**src/rtl/tile_scheduler_if.sv**
```systemverilog
// Host command, array control and X/Y buffer signals of tile_scheduler.
// cycle_count exists only when TILE_SCHED_PERF_EN is defined.
interface tile_scheduler_if #(
  parameter int unsigned TILE_W = 8,
  parameter int unsigned ADDR_W = 10
);
  logic              cmd_valid;
  logic              cmd_ready;
  logic [TILE_W-1:0] cmd_num_tiles;
  logic [ADDR_W-1:0] cmd_x_base;
  logic [ADDR_W-1:0] cmd_y_base;
  logic              array_start;
  logic              array_clr;
  logic              array_done;
  logic              x_rd_en;
  logic [ADDR_W-1:0] x_addr;
  logic              y_wr_en;
  logic [ADDR_W-1:0] y_addr;
  logic              busy;
  logic              job_done;
`ifdef TILE_SCHED_PERF_EN
  logic [31:0]       cycle_count;
`endif

  modport master (
    input  cmd_valid, cmd_num_tiles, cmd_x_base, cmd_y_base, array_done,
    output cmd_ready, array_start, array_clr, x_rd_en, x_addr,
           y_wr_en, y_addr, busy, job_done
`ifdef TILE_SCHED_PERF_EN
    , output cycle_count
`endif
  );

  modport slave (
    output cmd_valid, cmd_num_tiles, cmd_x_base, cmd_y_base, array_done,
    input  cmd_ready, array_start, array_clr, x_rd_en, x_addr,
           y_wr_en, y_addr, busy, job_done
`ifdef TILE_SCHED_PERF_EN
    , input cycle_count
`endif
  );
endinterface

```
**src/rtl/tile_scheduler.sv**
```systemverilog
// Job-level sequencer: runs N tiles through the systolic array (start, X reads,
// wait done, Y drain, clear). Optional busy-cycle counter under TILE_SCHED_PERF_EN.
module tile_scheduler #(
  parameter int unsigned ROWS   = 2,
  parameter int unsigned COLS   = 4,
  parameter int unsigned TILE_W = 8,
  parameter int unsigned ADDR_W = 10
) (
  input  logic               clk,
  input  logic               rst_n,
  tile_scheduler_if.master   io
);

  localparam int unsigned CNT_MAX = (ROWS > COLS) ? ROWS : COLS;
  localparam int unsigned CNT_W   = $clog2(CNT_MAX + 1);

  typedef enum logic [2:0] {
    S_IDLE, S_ISSUE, S_RUN, S_DRAIN, S_CLEAR, S_FINISH
  } state_e;

  state_e            state_q, state_d;
  logic [CNT_W-1:0]  cnt_q, cnt_d;
  logic [TILE_W-1:0] num_q, num_d;
  logic [TILE_W-1:0] tile_q, tile_d;
  logic [ADDR_W-1:0] xbase_q, xbase_d;
  logic [ADDR_W-1:0] ybase_q, ybase_d;
  logic [ADDR_W-1:0] x_addr_q, x_addr_d;
  logic [ADDR_W-1:0] y_addr_q, y_addr_d;
  logic              cmd_ready_q, cmd_ready_d;
  logic              busy_q, busy_d;
  logic              start_q, start_d;
  logic              clr_q, clr_d;
  logic              x_rd_en_q, x_rd_en_d;
  logic              y_wr_en_q, y_wr_en_d;
  logic              job_done_q, job_done_d;
  logic              accept_c;

  assign accept_c = cmd_ready_q && io.cmd_valid;

  // State register and registered outputs
  always_ff @(posedge clk or negedge rst_n) begin
    if (!rst_n) begin
      state_q     <= S_IDLE;
      cnt_q       <= '0;
      num_q       <= '0;
      tile_q      <= '0;
      xbase_q     <= '0;
      ybase_q     <= '0;
      x_addr_q    <= '0;
      y_addr_q    <= '0;
      cmd_ready_q <= 1'b1;
      busy_q      <= 1'b0;
      start_q     <= 1'b0;
      clr_q       <= 1'b0;
      x_rd_en_q   <= 1'b0;
      y_wr_en_q   <= 1'b0;
      job_done_q  <= 1'b0;
    end else begin
      state_q     <= state_d;
      cnt_q       <= cnt_d;
      num_q       <= num_d;
      tile_q      <= tile_d;
      xbase_q     <= xbase_d;
      ybase_q     <= ybase_d;
      x_addr_q    <= x_addr_d;
      y_addr_q    <= y_addr_d;
      cmd_ready_q <= cmd_ready_d;
      busy_q      <= busy_d;
      start_q     <= start_d;
      clr_q       <= clr_d;
      x_rd_en_q   <= x_rd_en_d;
      y_wr_en_q   <= y_wr_en_d;
      job_done_q  <= job_done_d;
    end
  end

  // Next state; outputs are decoded from the next state so they register in step
  always_comb begin
    state_d  = state_q;
    cnt_d    = cnt_q;
    num_d    = num_q;
    tile_d   = tile_q;
    xbase_d  = xbase_q;
    ybase_d  = ybase_q;
    x_addr_d = x_addr_q;
    y_addr_d = y_addr_q;

    case (state_q)
      S_IDLE: begin
        if (accept_c) begin
          num_d   = io.cmd_num_tiles;
          xbase_d = io.cmd_x_base;
          ybase_d = io.cmd_y_base;
          tile_d  = '0;
          state_d = (io.cmd_num_tiles == '0) ? S_FINISH : S_ISSUE;
        end
      end
      S_ISSUE: begin
        cnt_d   = '0;
        state_d = S_RUN;
      end
      S_RUN: begin
        if (io.array_done) begin
          cnt_d   = '0;
          state_d = S_DRAIN;
        end else if (cnt_q < CNT_W'(ROWS)) begin
          cnt_d = cnt_q + CNT_W'(1);
        end
      end
      S_DRAIN: begin
        if (cnt_q == CNT_W'(COLS - 1)) begin
          state_d = S_CLEAR;
        end else begin
          cnt_d = cnt_q + CNT_W'(1);
        end
      end
      S_CLEAR: begin
        xbase_d = xbase_q + ADDR_W'(ROWS);
        ybase_d = ybase_q + ADDR_W'(COLS);
        tile_d  = tile_q + TILE_W'(1);
        state_d = (tile_q == num_q - TILE_W'(1)) ? S_FINISH : S_ISSUE;
      end
      S_FINISH: state_d = S_IDLE;
      default:  state_d = S_IDLE;
    endcase

    cmd_ready_d = (state_d == S_IDLE);
    busy_d      = (state_d != S_IDLE);
    start_d     = (state_d == S_ISSUE);
    clr_d       = (state_d == S_CLEAR);
    job_done_d  = (state_d == S_FINISH);
    x_rd_en_d   = (state_d == S_RUN) && (cnt_d < CNT_W'(ROWS));
    y_wr_en_d   = (state_d == S_DRAIN);
    if (x_rd_en_d) x_addr_d = xbase_d + ADDR_W'(cnt_d);
    if (y_wr_en_d) y_addr_d = ybase_d + ADDR_W'(cnt_d);
  end

  assign io.cmd_ready   = cmd_ready_q;
  assign io.busy        = busy_q;
  assign io.array_start = start_q;
  assign io.array_clr   = clr_q;
  assign io.x_rd_en     = x_rd_en_q;
  assign io.x_addr      = x_addr_q;
  assign io.y_wr_en     = y_wr_en_q;
  assign io.y_addr      = y_addr_q;
  assign io.job_done    = job_done_q;

`ifdef TILE_SCHED_PERF_EN
  logic [31:0] cyc_q;

  // Busy-cycle counter, saturating, restarted by each accepted job
  always_ff @(posedge clk or negedge rst_n) begin
    if (!rst_n) begin
      cyc_q <= '0;
    end else if (accept_c) begin
      cyc_q <= '0;
    end else if (busy_q && (cyc_q != '1)) begin
      cyc_q <= cyc_q + 32'd1;
    end
  end

  assign io.cycle_count = cyc_q;
`endif

endmodule
```
**src/flat_wrapper.sv**
```systemverilog
// flat-port wrapper written by rule: the top's interface ports become plain ports
module tile_scheduler_flat 
#(
  parameter int unsigned ROWS   = 2,
  parameter int unsigned COLS   = 4,
  parameter int unsigned TILE_W = 8,
  parameter int unsigned ADDR_W = 10
)
  (clk, rst_n, io_cmd_valid, io_cmd_num_tiles, io_cmd_x_base, io_cmd_y_base, io_array_done, io_cmd_ready, io_array_start, io_array_clr, io_x_rd_en, io_x_addr, io_y_wr_en, io_y_addr, io_busy, io_job_done);
  tile_scheduler_if #(.TILE_W(TILE_W), .ADDR_W(ADDR_W)) io_i ();
  input  logic clk;
  input  logic rst_n;
  input wire logic [$bits(io_i.cmd_valid)-1:0] io_cmd_valid;
  input wire logic [$bits(io_i.cmd_num_tiles)-1:0] io_cmd_num_tiles;
  input wire logic [$bits(io_i.cmd_x_base)-1:0] io_cmd_x_base;
  input wire logic [$bits(io_i.cmd_y_base)-1:0] io_cmd_y_base;
  input wire logic [$bits(io_i.array_done)-1:0] io_array_done;
  output wire logic [$bits(io_i.cmd_ready)-1:0] io_cmd_ready;
  output wire logic [$bits(io_i.array_start)-1:0] io_array_start;
  output wire logic [$bits(io_i.array_clr)-1:0] io_array_clr;
  output wire logic [$bits(io_i.x_rd_en)-1:0] io_x_rd_en;
  output wire logic [$bits(io_i.x_addr)-1:0] io_x_addr;
  output wire logic [$bits(io_i.y_wr_en)-1:0] io_y_wr_en;
  output wire logic [$bits(io_i.y_addr)-1:0] io_y_addr;
  output wire logic [$bits(io_i.busy)-1:0] io_busy;
  output wire logic [$bits(io_i.job_done)-1:0] io_job_done;
  assign io_i.cmd_valid = io_cmd_valid;
  assign io_i.cmd_num_tiles = io_cmd_num_tiles;
  assign io_i.cmd_x_base = io_cmd_x_base;
  assign io_i.cmd_y_base = io_cmd_y_base;
  assign io_i.array_done = io_array_done;
  assign io_cmd_ready = io_i.cmd_ready;
  assign io_array_start = io_i.array_start;
  assign io_array_clr = io_i.array_clr;
  assign io_x_rd_en = io_i.x_rd_en;
  assign io_x_addr = io_i.x_addr;
  assign io_y_wr_en = io_i.y_wr_en;
  assign io_y_addr = io_i.y_addr;
  assign io_busy = io_i.busy;
  assign io_job_done = io_i.job_done;
  tile_scheduler #(.ROWS(ROWS), .COLS(COLS), .TILE_W(TILE_W), .ADDR_W(ADDR_W)) u_core (.clk(clk), .rst_n(rst_n), .io(io_i));
endmodule
```
**config.mk**
```make
export PLATFORM = asap7
export DESIGN_NAME = tile_scheduler_flat
export DESIGN_NICKNAME = d
export VERILOG_FILES = /design/src/rtl/tile_scheduler_if.sv /design/src/rtl/tile_scheduler.sv /design/src/flat_wrapper.sv
export SDC_FILE = /design/constraint.sdc
export NUM_CORES = 1
export LEC_CHECK = 0
export ABC_AREA = 1
export BUFFER_PORTS_ARGS = -buffer_cell BUFx4_ASAP7_75t_R
export CAP_MARGIN = 20
export CELL_PAD_IN_SITES_DETAIL_PLACEMENT = 1
export CELL_PAD_IN_SITES_GLOBAL_PLACEMENT = 1
export CORE_ASPECT_RATIO = 0.5
export CORE_MARGIN = 1
export CORE_UTILIZATION = 51
export CORNER = BC
export CTS_CLUSTER_DIAMETER = 20
export DETAILED_ROUTE_END_ITERATION = 10
export PLACE_DENSITY = 0.91
export SLEW_MARGIN = 20
export SYNTH_ARGS = -nofsm -noshare
export SYNTH_HDL_FRONTEND = slang
export SYNTH_SLANG_ARGS = --single-unit
```
**constraint.sdc**
```tcl
# times in ps, capacitances in fF
create_clock -name clk -period 700 [get_ports clk]
set_input_delay 140 -clock clk [delete_from_list [all_inputs] [get_ports clk]]
set_output_delay 140 -clock clk [all_outputs]
set_load 1 [all_outputs]
```
==> results of run 1 <==
-- sequential cells by signal, indices dropped and copies added (netlist names) --
register and flops:
u_core.io.busy 1, u_core.io.y_wr_en 1, u_core.io.array_start 1, u_core.tile_q 8, u_core.cnt_q 3, u_core.state_q 3, u_core.xbase_q 10, u_core.num_q 8
u_core.io.job_done 1, u_core.ybase_q 10, u_core.io.array_clr 1, u_core.io.cmd_ready 1, u_core.io.y_addr 10, u_core.io.x_addr 10, u_core.io.x_rd_en 1
-- cell families after synthesis --
| group | after synthesis | share of synthesized area (%) |
|---|---|---|
| AOI/OAI and AO/OA | 104 | 17.5 |
| xor gates and xnor gates | 23 | 5.68 |
| adders and majority gates | 2 | 0.619 |
| buffers and inverters | 104 | 8.68 |
| DFF | 69 | 39.6 |
| other | 1 | 0.0663 |
| and+or+nand+nor | 181 | 27.9 |
-- per-layer routing --
metal / part of all wire [%] / routed length (um)
M2: 39 / 495
M3: 49 / 621
M4: 9.5 / 121
M5: 3.2 / 41
M6: 0 / 0
M7: 0 / 0
-- power by group through the flow --
stage                     logic (uW)  registers, uW  clock network (uW)
final                            593            310                 105
after CTS                        597            310                 106
after floorplan                  534            292                   0
after global routing             624            315                 110
after global placement           586            313                   0
after detailed placement         595            313                   0
-- path summary, 6_finish.rpt --
path	startpoint	to	slack, ps	cells past startpoint
setup / recovery	u_core.state_q[2]	u_core.io.x_addr[4]	355	11
setup reg to reg	u_core.state_q[2]	u_core.io.x_addr[4]	355	11
max in group asynchronous	rst_n	u_core.io.cmd_ready	523	1
hold / removal	u_core.io.y_addr[8]	u_core.io.y_addr[8]	39	1
hold reg to reg	u_core.io.y_addr[8]	u_core.io.y_addr[8]	39	1
min in group asynchronous	rst_n	u_core.io.x_addr[9]	103	1
-- critical path, cell delays in order, from the launching register on --
cell and delay [ps]:
DFFASRHQNx1_ASAP7_75t_R 82, NAND3x2_ASAP7_75t_R 42, NOR2x2_ASAP7_75t_R 53, NAND2x1_ASAP7_75t_R 25
OAI21x1_ASAP7_75t_R 19, NOR2x1_ASAP7_75t_R 12, NOR2x1_ASAP7_75t_R 10, AOI21x1_ASAP7_75t_R 24
NOR2x2_ASAP7_75t_R 19, NAND2x2_ASAP7_75t_R 16, NAND2x1_ASAP7_75t_R 9, OAI22x1_ASAP7_75t_R 9
-- cells in the final DEF (no fill, tap or decap), types with 13 or more instances in the layout --
| master | n |
|---|---|
| INVx1_ASAP7_75t_R | 84 |
| DFFASRHQNx1_ASAP7_75t_R | 69 |
| TIEHIx1_ASAP7_75t_R | 69 |
| BUFx4_ASAP7_75t_R | 67 |
| NOR2x1_ASAP7_75t_R | 59 |
| NAND2x1_ASAP7_75t_R | 50 |
| AO21x1_ASAP7_75t_R | 30 |
| OAI21x1_ASAP7_75t_R | 27 |
| AOI21x1_ASAP7_75t_R | 23 |
| AND3x1_ASAP7_75t_R | 20 |
| XOR2x2_ASAP7_75t_R | 13 |
-- layout make-up --
class / instances / area share, %
clock buffer: 12 / 1.83
sequential: 69 / 34.1
timing repair buffer: 58 / 7.72
multi-input combinational: 310 / 44.4
clock inverter: 3 / 0.304
tap: 58 / 2.21
inverter: 91 / 5.48
tie: 69 / 3.94
-- metrics by stage --
stage                     worst slack (ps)  power (uW)
after global placement                 321         899
final                                  355        1010
after floorplan                        364         826
after global routing                   341        1050
after detailed placement               315         908
after CTS                              355        1010
==> results_tabular.tex, run 1 <==
\begin{tabular}{lr}
\hline
Metric & Value \\
\hline
\multicolumn{2}{l}{\textbf{CTS}} \\
CTS tree & built \\
Clock input transition at the sequential cells of the worst setup and hold paths & 17 ps \\
Post-CTS Resized & 0 \\
Total clock sinks & 69 \\
Bufs on Longest Clock Path & 2 \\
H-Tree Depth & 3 \\
Clk Tree Root Cell & BUFx4\_ASAP7\_75t\_R \\
Number of hold-repair buffers added at the cts stage & 0 \\
Clock insertion delay at the later pin of the skew report & 47 ps \\
Number of CTS-inserted buffers & 9 \\
Post-CTS setup repair buffer count & 0 \\
\multicolumn{2}{l}{\textbf{Yosys}} \\
Most instantiated library cell after synthesis & INVx1\_ASAP7\_75t\_R \\
Average instance area after synthesis & 0.136 um2 \\
Cell area after synthesis & 66.0 um2 \\
Proportion of register bits with asynchronous set or reset after synthesis & 100\% \\
Dominant synthesized flop cell & DFFASRHQNx1\_ASAP7\_75t\_R \\
\#FFs+latches synth & 69 \\
Top cell types by occurrence after synthesis & INVx1\_ASAP7\_75t\_R (84), DFFASRHQNx1\_ASAP7\_75t\_R (69), NOR2x1\_ASAP7\_75t\_R (59) \\
Portion of synthesized cell area occupied by the leading cell type & 39.6\% \\
Yosys cell types & 39 \\
Post-Synthesis Cells & 484 \\
Largest cells by area after synthesis & DFFASRHQNx1\_ASAP7\_75t\_R (40\%), NOR2x1\_ASAP7\_75t\_R (7.8\%), NAND2x1\_ASAP7\_75t\_R (6.6\%) \\
Seq/Total Area, Yosys & 39.6\% \\
Yosys top cell by area & DFFASRHQNx1\_ASAP7\_75t\_R \\
Yosys warning total & 1 \\
\multicolumn{2}{l}{\textbf{Power and ir drop}} \\
Total net switching power & 445 uW \\
Internal power & 563 uW \\
Total power divided by cell area & 13100 mW/mm2 \\
Leak & 0.0389 uW \\
Clock power share & 10.4\% \\
Fraction of power consumed by combinational cells & 58.8\% \\
Sequential cell fraction of total power & 30.8\% \\
Largest voltage drop on the vdd net & 3.29 mV \\
Switching share of power & 44.1\% \\
\multicolumn{2}{l}{\textbf{Die}} \\
Total I/O pin count & 59 \\
Die Outline Area & 182 um2 \\
DIE WIDTH & 18.1 um \\
Die height & 10.0 um \\
Cell row count & 29 \\
Total core area & 126 um2 \\
Initial cell density of the core & 52.5\% \\
\multicolumn{2}{l}{\textbf{Critical path}} \\
Worst setup path category & reg2reg \\
Arrival @ worst endpoint & 377 ps \\
Worst endpoint required time & 732 ps \\
Startpoint class of the critical path & register \\
Critical-path maximum fanout & 31 \\
CP endpoint kind & register \\
\multicolumn{2}{l}{\textbf{Status}} \\
Status & completed \\
\multicolumn{2}{l}{\textbf{GRT}} \\
First-pass GRT wire length & 2070 um \\
Tot GR Track Use & 9.04\% \\
Global-route track usage on M4 & 2.56\% \\
Vias in the first global route & 4305 \\
Global-route M3 utilization & 17.9\% \\
M2 global-route usage & 21.3\% \\
Most Crowded Layer GR & M2 \\
Overflow after GRT & 0 \\
Largest net degree at the start of global routing & 70 \\
\multicolumn{2}{l}{\textbf{Layout}} \\
Area of all placed cells without fillers & 76.7 um2 \\
Layout Nets & 642 \\
Area Overhead vs Synth & 16.2\% \\
Diode count & 0 \\
Flip-flop and latch area & 26.2 um2 \\
Number of filler cells placed in the layout & 966 \\
Fraction of layout instances using a drive strength above 1 & 23.0\% \\
Core Util, Final & 61.1\% \\
Multi-input gate area in the final layout & 34.1 um2 \\
Number of cells in the finished layout apart from fillers & 670 \\
\multicolumn{2}{l}{\textbf{Timing}} \\
Final period util & 49.3\% \\
Max-Slew Margin vs Limit & 45.2\% \\
Final setup violation count & 0 \\
Min Tclk post-route & 345 ps \\
Post-Route Skew & 2.85 ps \\
RSZ-0062 raised after global routing & no \\
Final hold viol count & 0 \\
Worst Hold Slack & 39.5 ps \\
Least-Margin Pin Slew & 175 ps \\
Maximum frequency from static timing analysis & 2900 MHz \\
Setup Total Neg Slack & 0 ps \\
Number of max-slew violations in the final report & 0 \\
\multicolumn{2}{l}{\textbf{Min path}} \\
Tightest Hold Check Type & reg2reg \\
\multicolumn{2}{l}{\textbf{Route}} \\
Detailed router's first-iteration violation count & 63 \\
Remaining design rule violation count & 0 \\
Routed length per instance & 1.91 um \\
Number of vias in the routed layout & 4427 \\
DRT antenna net count & 0 \\
Post-Route WL & 1280 um \\
Via density & 6.61 \\
Total iterations of the first detailed-routing run & 3 \\
\multicolumn{2}{l}{\textbf{Placement}} \\
Area of placed instances & 75.0 um2 \\
Inst Count DP & 655 \\
Last weighted congestion value of the routability-driven placer & 0.570 \\
Number of buffer cells added on primary ports & 58 \\
Post-detailed-placement half-perimeter wirelength & 1010 um \\
\multicolumn{2}{l}{\textbf{Flow run}} \\
Max-cap viol count & 0 \\
\hline
\end{tabular}
(Power assumes the default switching activity.)
==> inputs of run 2 (changes only) <==
--- a/config.mk
+++ b/config.mk
@@ -12,11 +12,11 @@
 export CELL_PAD_IN_SITES_GLOBAL_PLACEMENT = 1
 export CORE_ASPECT_RATIO = 0.5
 export CORE_MARGIN = 1
-export CORE_UTILIZATION = 51
+export CORE_UTILIZATION = 43
 export CORNER = BC
 export CTS_CLUSTER_DIAMETER = 20
 export DETAILED_ROUTE_END_ITERATION = 10
-export PLACE_DENSITY = 0.91
+export PLACE_DENSITY = 0.83
 export SLEW_MARGIN = 20
 export SYNTH_ARGS = -nofsm -noshare
 export SYNTH_HDL_FRONTEND = slang
==> constraint.sdc (replaced) <==
# times in ps, capacitances in fF
create_clock -name clk -period 300 [get_ports clk]
set_input_delay 60 -clock clk [delete_from_list [all_inputs] [get_ports clk]]
set_output_delay 60 -clock clk [all_outputs]
set_load 1 [all_outputs]
==> run 2 against run 1 <==
Power increased by 140%. Clock skew about the same. Sequential power increased by 130%. Global-route usage decreased by 1.2 points. Fmax increased by 22%. Wire length decreased by 0.39%. Via count increased by 0.63%. Clock-buffer cell count increased by 1. Register-to-register slack got worse by 340 ps. Die area increased by 16%.
==> results_tabular.tex, run 2 (synthesis gave the netlist of run 1 again) <==
\begin{tabular}{lr}
\hline
Metric & Value \\
\hline
\multicolumn{2}{l}{\textbf{Route}} \\
Post-Route WL & 1270 um (-0.39\%) \\
Remaining design rule violation count & 0 (unchanged) \\
Total iterations of the first detailed-routing run & 4 (+1) \\
Via density & 6.48 (-2.0\%) \\
Number of vias in the routed layout & 4455 (+0.63\%) \\
DRT antenna net count & 0 (unchanged) \\
Detailed router's first-iteration violation count & 87 (+38\%) \\
Routed length per instance & 1.85 um (-3.0\%) \\
\multicolumn{2}{l}{\textbf{Power and ir drop}} \\
Largest voltage drop on the vdd net & 6.39 mV (+94\%) \\
Leak & 0.0403 uW (+3.5\%) \\
Total power divided by cell area & 30600 mW/mm2 (+130\%) \\
\multicolumn{2}{l}{\textbf{Critical path}} \\
Worst path max stage delay & 65 ps (-17 ps) \\
Critical-path top delay cell & DFFASRHQNx1\_ASAP7\_75t\_R \\
Crit-path cells & BUFx3 > NAND3x2 > NOR2x2 > BUFx3 > AOI22x1 > OAI21x1 > NAND3x1 > NOR2x2 > NAND2x2 > XOR2x1 > OAI21x1 \\
CP endpoint kind & register \\
Critical-path maximum fanout & 12 (-61\%) \\
Worst setup path category & reg2reg \\
Count of buffer and inverter cells on the critical path & 2 (+2) \\
Reg-to-reg setup timing slack & 16 ps (-339 ps) \\
Worst endpoint required time & 334 ps (-398 ps) \\
Largest delay share family, worst path & simple AND/OR/NAND/NOR gates \\
Startpoint class of the critical path & register \\
Arrival @ worst endpoint & 317 ps (-59 ps) \\
\multicolumn{2}{l}{\textbf{Layout}} \\
Number of cells in the finished layout apart from fillers & 688 (+2.7\%) \\
Area of all placed cells without fillers & 78.0 um2 (+1.8\%) \\
Area Overhead vs Synth & 18.3\% \\
Most frequent cells in the layout & INVx1\_ASAP7\_75t\_R (84), DFFASRHQNx1\_ASAP7\_75t\_R (69), TIEHIx1\_ASAP7\_75t\_R (69) \\
Fraction of layout instances using a drive strength above 1 & 24.5\% (+1.5 points) \\
Layout Nets & 654 (+1.9\%) \\
Most frequent standard cell in the layout excluding fill and tap cells & INVx1\_ASAP7\_75t\_R \\
Diode count & 0 (unchanged) \\
Number of filler cells placed in the layout & 1067 (+10\%) \\
Flip-flop and latch area & 26.2 um2 (unchanged) \\
Multi-input gate area in the final layout & 34.1 um2 (unchanged) \\
\multicolumn{2}{l}{\textbf{Timing}} \\
Number of max-slew violations in the final report & 0 (unchanged) \\
Maximum frequency from static timing analysis & 3520 MHz (+22\%) \\
Max-Slew Margin vs Limit & 70.1\% (+25 points) \\
Setup Total Neg Slack & 0 ps (unchanged) \\
Min Tclk post-route & 284 ps (-61.2 ps) \\
Final period util & 94.6\% (+45 points) \\
Final worst-path setup slack & 16.2 ps (-339 ps) \\
Final hold viol count & 0 (unchanged) \\
RSZ-0062 raised after global routing & no \\
Least-Margin Pin Slew & 95.6 ps (-79.6 ps) \\
Final setup violation count & 0 (unchanged) \\
Post-Route Skew & 2.90 ps (+0.0477 ps) \\
Worst Hold Slack & 19.4 ps (-20.1 ps) \\
\multicolumn{2}{l}{\textbf{Die}} \\
Die Outline Area & 210 um2 (+16\%) \\
Total I/O pin count & 59 (unchanged) \\
Initial cell density of the core & 43.8\% (-8.8 points) \\
Total core area & 151 um2 (+20\%) \\
Cell row count & 32 (+10\%) \\
Die height & 10.8 um (+7.1\%) \\
DIE WIDTH & 19.5 um (+7.9\%) \\
\multicolumn{2}{l}{\textbf{CTS}} \\
Clock insertion delay at the later pin of the skew report & 46 ps (about the same) \\
Clk Tree Root Cell & BUFx4\_ASAP7\_75t\_R \\
CTS tree & built \\
Number of CTS-inserted buffers & 9 (unchanged) \\
Bufs on Longest Clock Path & 2 (unchanged) \\
Total clock sinks & 69 (unchanged) \\
Clock input transition at the sequential cells of the worst setup and hold paths & 18 ps (about the same) \\
Number of hold-repair buffers added at the cts stage & 0 (unchanged) \\
H-Tree Depth & 3 (unchanged) \\
\multicolumn{2}{l}{\textbf{GRT}} \\
Vias in the first global route & 4286 (-0.44\%) \\
Tot GR Track Use & 7.87\% (-1.2 points) \\
Largest net degree at the start of global routing & 44 (-37\%) \\
First-pass GRT wire length & 2090 um (+0.68\%) \\
Overflow after GRT & 0 (unchanged) \\
\multicolumn{2}{l}{\textbf{Placement}} \\
Worst setup slack after placement & 12.7 ps (-303 ps) \\
Last weighted congestion value of the routability-driven placer & 0.554 (-2.7\%) \\
Post-detailed-placement half-perimeter wirelength & 1030 um (+2.0\%) \\
Number of buffer cells added on primary ports & 58 (unchanged) \\
Area of placed instances & 76.2 um2 (+1.5\%) \\
Inst Count DP & 672 (+2.6\%) \\
\multicolumn{2}{l}{\textbf{Flow run}} \\
Max-cap viol count & 0 (unchanged) \\
\multicolumn{2}{l}{\textbf{Min path}} \\
Tightest Hold Check Type & in2async \\
\multicolumn{2}{l}{\textbf{Status}} \\
Status & completed \\
\hline
\end{tabular}
run 2: changes by cell type in the layout (fill, tap and decap cells not counted):
cell	previous run	this run
BUFx3_ASAP7_75t_R	0	11
INVx3_ASAP7_75t_R	4	2
BUFx12_ASAP7_75t_R	1	2
BUFx2_ASAP7_75t_R	1	2
BUFx6f_ASAP7_75t_R	0	1
BUFx8_ASAP7_75t_R	1	0
INVx5_ASAP7_75t_R	0	1
run 2: final timing paths:
kind,cells past startpoint,from,end
max,11,u_core.state_q[1],u_core.io.x_addr[9]
min,1,rst_n,u_core.io.y_addr[5]
max reg2reg,11,u_core.state_q[1],u_core.io.x_addr[9]
min reg2reg,1,u_core.io.x_addr[4],u_core.io.x_addr[4]
max in group asynchronous,2,rst_n,u_core.xbase_q[6]
min in group clk,2,io_cmd_num_tiles[3],u_core.num_q[3]
run 2: cell type report:
class	instances	area share, %
inverter	91	5.38
multi-input combinational	310	43.6
clock buffer	13	1.96
tap	64	2.39
sequential	69	33.5
clock inverter	2	0.243
tie	69	3.87
timing repair buffer	70	9.00
run 2: through the flow:
step / util [%] / total power, uW
floorplan: - / 1930
global placement: 50.6 / 2120
detailed placement: 50.6 / 2140
CTS: 51.7 / 2390
global route: 51.8 / 2490
finish: 51.8 / 2390
run 2: where the power goes:
part | total (uW) | leakage, uW | internal [uW] | switching (uW)
sequential | 708 | 0.00788 | 561 | 147
combinational | 1420 | 0.0310 | 652 | 772
clock | 256 | 0.00138 | 129 | 127
run 2: what timing repair did:
| item | in CTS | in global routing |
|---|---|---|
| endpoints found under the setup margin | 0 | 1 |
| gates resized for setup | 0 | 0 |
| setup buffers | 0 | 1 |
run 2: routing by layer:
metal	up-vias	wire length (um)	GRT usage, %
M4	50	85	2.22
M7	-	0	0
M6	0	0	0
M1	1709	-	-
M3	195	608	15.6
M2	2501	544	18.8
M5	0	37	1.77
==> inputs of run 3 (changes only) <==
--- a/config.mk
+++ b/config.mk
@@ -17,6 +17,7 @@
 export CTS_CLUSTER_DIAMETER = 20
 export DETAILED_ROUTE_END_ITERATION = 10
 export PLACE_DENSITY = 0.83
+export REMOVE_ABC_BUFFERS = 1
 export SLEW_MARGIN = 20
 export SYNTH_ARGS = -nofsm -noshare
 export SYNTH_HDL_FRONTEND = slang
==> run 3 against run 2 <==
Register-to-register slack worse by 2 ps. Flip-flop and latch count stayed put. Worst setup slack worse by 2.0 ps. Utilization is 0.18 points lower. Design area is 0.35% lower. Non-clock buffer count is 1 lower. First-iteration DRC count is 45% higher. Power is 0.93% lower. Clock power is 10% lower. Clock skew is 0.44 ps higher. Final cell count stayed put. Critical path type unchanged.
==> results_tabular.tex, run 3 (synthesis gave the netlist of run 1 again) <==
\begin{tabular}{lr}
\hline
Metric & Value \\
\hline
\multicolumn{2}{l}{\textbf{Flow run}} \\
Max-cap viol count & 0 (unchanged) \\
\multicolumn{2}{l}{\textbf{Power and ir drop}} \\
Leak & 0.0399 uW (-0.99\%) \\
Largest voltage drop on the vdd net & 5.49 mV (-14\%) \\
Total power divided by cell area & 30400 mW/mm2 (-0.58\%) \\
Internal power & 1310 uW (-2.7\%) \\
Sequential cell fraction of total power & 30.1\% (+0.5 points) \\
Clock power share & 9.7\% (-1.0 points) \\
Switching share of power & 44.8\% (+0.99 points) \\
Fraction of power consumed by combinational cells & 60.2\% (+0.6 points) \\
Total net switching power & 1060 uW (+1.3\%) \\
\multicolumn{2}{l}{\textbf{Die}} \\
Die Outline Area & 210 um2 (unchanged) \\
Initial cell density of the core & 43.8\% (unchanged) \\
Cell row count & 32 (unchanged) \\
DIE WIDTH & 19.5 um (unchanged) \\
Die height & 10.8 um (unchanged) \\
Total I/O pin count & 59 (unchanged) \\
Total core area & 151 um2 (unchanged) \\
\multicolumn{2}{l}{\textbf{Critical path}} \\
Startpoint class of the critical path & register \\
Reg-to-reg setup timing slack & 14 ps (-2 ps) \\
Worst setup path category & reg2reg \\
Worst endpoint required time & 334 ps (about the same) \\
CP endpoint kind & register \\
Critical-path maximum fanout & 9 (-3) \\
Arrival @ worst endpoint & 320 ps (+3 ps) \\
R2r worst-path depth & 11 (unchanged) \\
\multicolumn{2}{l}{\textbf{Timing}} \\
Max-Slew Margin vs Limit & 46.8\% (-23 points) \\
Worst Hold Slack & 23.9 ps (+4.52 ps) \\
Final setup violation count & 0 (unchanged) \\
Final period util & 95.3\% (+0.67 points) \\
RSZ-0062 raised after global routing & no \\
Min Tclk post-route & 286 ps (+2.00 ps) \\
Maximum frequency from static timing analysis & 3500 MHz (-0.70\%) \\
Least-Margin Pin Slew & 170 ps (+74.7 ps) \\
Post-Route Skew & 3.34 ps (+0.438 ps) \\
Final worst-path setup slack & 14.2 ps (-2.00 ps) \\
Final hold viol count & 0 (unchanged) \\
Number of max-slew violations in the final report & 0 (unchanged) \\
\multicolumn{2}{l}{\textbf{Route}} \\
M4 wire len & 95 um (+12\%) \\
Total iterations of the first detailed-routing run & 3 (-1) \\
DRT antenna net count & 0 (unchanged) \\
Number of vias in the routed layout & 4432 (-0.52\%) \\
Routed length per instance & 1.84 um (-0.47\%) \\
Post-Route WL & 1270 um (-0.47\%) \\
Detailed router's first-iteration violation count & 126 (+45\%) \\
Wire length on M3 & 605 um (-0.49\%) \\
Remaining design rule violation count & 0 (unchanged) \\
Wire length the detailed router placed on M2 & 516 um (-5.1\%) \\
Via density & 6.44 (-0.52\%) \\
\multicolumn{2}{l}{\textbf{CTS}} \\
Post-CTS Resized & 0 (unchanged) \\
Total clock sinks & 69 (unchanged) \\
H-Tree Depth & 3 (unchanged) \\
Clk Tree Root Cell & BUFx4\_ASAP7\_75t\_R \\
Clock input transition at the sequential cells of the worst setup and hold paths & 18 ps (about the same) \\
CTS tree & built \\
Clock insertion delay at the later pin of the skew report & 48 ps (about the same) \\
Number of CTS-inserted buffers & 9 (unchanged) \\
Bufs on Longest Clock Path & 2 (unchanged) \\
\multicolumn{2}{l}{\textbf{Placement}} \\
Last weighted congestion value of the routability-driven placer & 0.553 (-0.22\%) \\
Worst setup slack after placement & 10.6 ps (-2.05 ps) \\
Number of buffer cells added on primary ports & 58 (unchanged) \\
Post-detailed-placement half-perimeter wirelength & 1010 um (-2.3\%) \\
\multicolumn{2}{l}{\textbf{GRT}} \\
Vias in the first global route & 4215 (-1.7\%) \\
Tot GR Track Use & 7.80\% (-0.077 points) \\
First-pass GRT wire length & 2070 um (-0.86\%) \\
Overflow after GRT & 0 (unchanged) \\
Largest net degree at the start of global routing & 70 (+59\%) \\
\multicolumn{2}{l}{\textbf{Layout}} \\
Most frequent standard cell in the layout excluding fill and tap cells & INVx1\_ASAP7\_75t\_R \\
Fraction of layout instances using a drive strength above 1 & 24.5\% (unchanged) \\
Diode count & 0 (unchanged) \\
Core Util, Final & 51.6\% (-0.18 points) \\
Number of filler cells placed in the layout & 1070 (+0.28\%) \\
Multi-input gate area in the final layout & 34.1 um2 (unchanged) \\
Flip-flop and latch area & 26.2 um2 (unchanged) \\
Layout Nets & 653 (-0.15\%) \\
Most frequent cells in the layout & INVx1\_ASAP7\_75t\_R (84), DFFASRHQNx1\_ASAP7\_75t\_R (69), TIEHIx1\_ASAP7\_75t\_R (69) \\
Area Overhead vs Synth & 17.9\% \\
\multicolumn{2}{l}{\textbf{Min path}} \\
Tightest Hold Check Type & in2async \\
\multicolumn{2}{l}{\textbf{Status}} \\
Status & completed \\
\hline
\end{tabular}
-- run 3: timing repair --
item,CTS,global route
setup buffers,0,2
endpoints found under the setup margin,0,1
hold buffers,0,0
-- run 3: final cells by class --
| class | instances | share of cell area (%) |
|---|---|---|
| multi-input cells | 310 | 43.8 |
| flip-flops and latches | 69 | 33.6 |
| repair buffers | 69 | 8.92 |
| inverters | 91 | 5.40 |
| tie cells | 69 | 3.88 |
| well taps | 64 | 2.40 |
| clock inverters | 7 | 0.787 |
| clock buffers | 9 | 1.18 |
-- run 3: metal layers --
metal	vias to the layer above	share of wire, %	track usage (%)
M7	-	0	0
M6	0	0	0
M5	0	3.9	2.10
M4	54	7.5	2.13
M3	182	48	15.4
M2	2488	41	18.5
M1	1708	-	-
-- run 3: power groups by stage --
stage	sequential [uW]	clock, uW	combinational [uW]
floorplan	713	0	1150
global placement	723	0	1410
detailed placement	724	0	1420
CTS	714	234	1420
global route	724	245	1500
finish	713	230	1420
-- run 3: per-stage QoR --
stage	total power [uW]	TNS [ps]	area [um2]	std cells
3_5_place_dp	2140	0	76.1	670
4_1_cts	2370	0	77.6	686
6_report	2370	0	77.8	688
2_1_floorplan	1870	-63.4	67.4	539
5_1_grt	2470	0	77.8	688
3_3_place_gp	2130	0	76.1	670
-- run 3: worst max-delay path, cell delays in order (launching register included) --
cell	delay, ps
DFFASRHQNx1_ASAP7_75t_R	68
NAND2x2_ASAP7_75t_R	26
NOR2x2_ASAP7_75t_R	19
NAND2x2_ASAP7_75t_R	23
NOR2x1_ASAP7_75t_R	13
AOI21x1_ASAP7_75t_R	18
NAND2x1_ASAP7_75t_R	14
NAND2x1_ASAP7_75t_R	13
OAI21x1_ASAP7_75t_R	21
NAND3x1_ASAP7_75t_R	21
XOR2x2_ASAP7_75t_R	24
OAI21x1_ASAP7_75t_R	8
-- run 3: final timing paths --
check                                    start                   to
min in group clk           io_cmd_num_tiles[2]      u_core.num_q[2]
max reg2reg                  u_core.state_q[0]  u_core.io.y_addr[9]
max in group asynchronous                rst_n  u_core.io.cmd_ready
min                                      rst_n      u_core.num_q[6]
max                          u_core.state_q[0]  u_core.io.y_addr[9]
min reg2reg                u_core.io.y_addr[8]  u_core.io.y_addr[8]
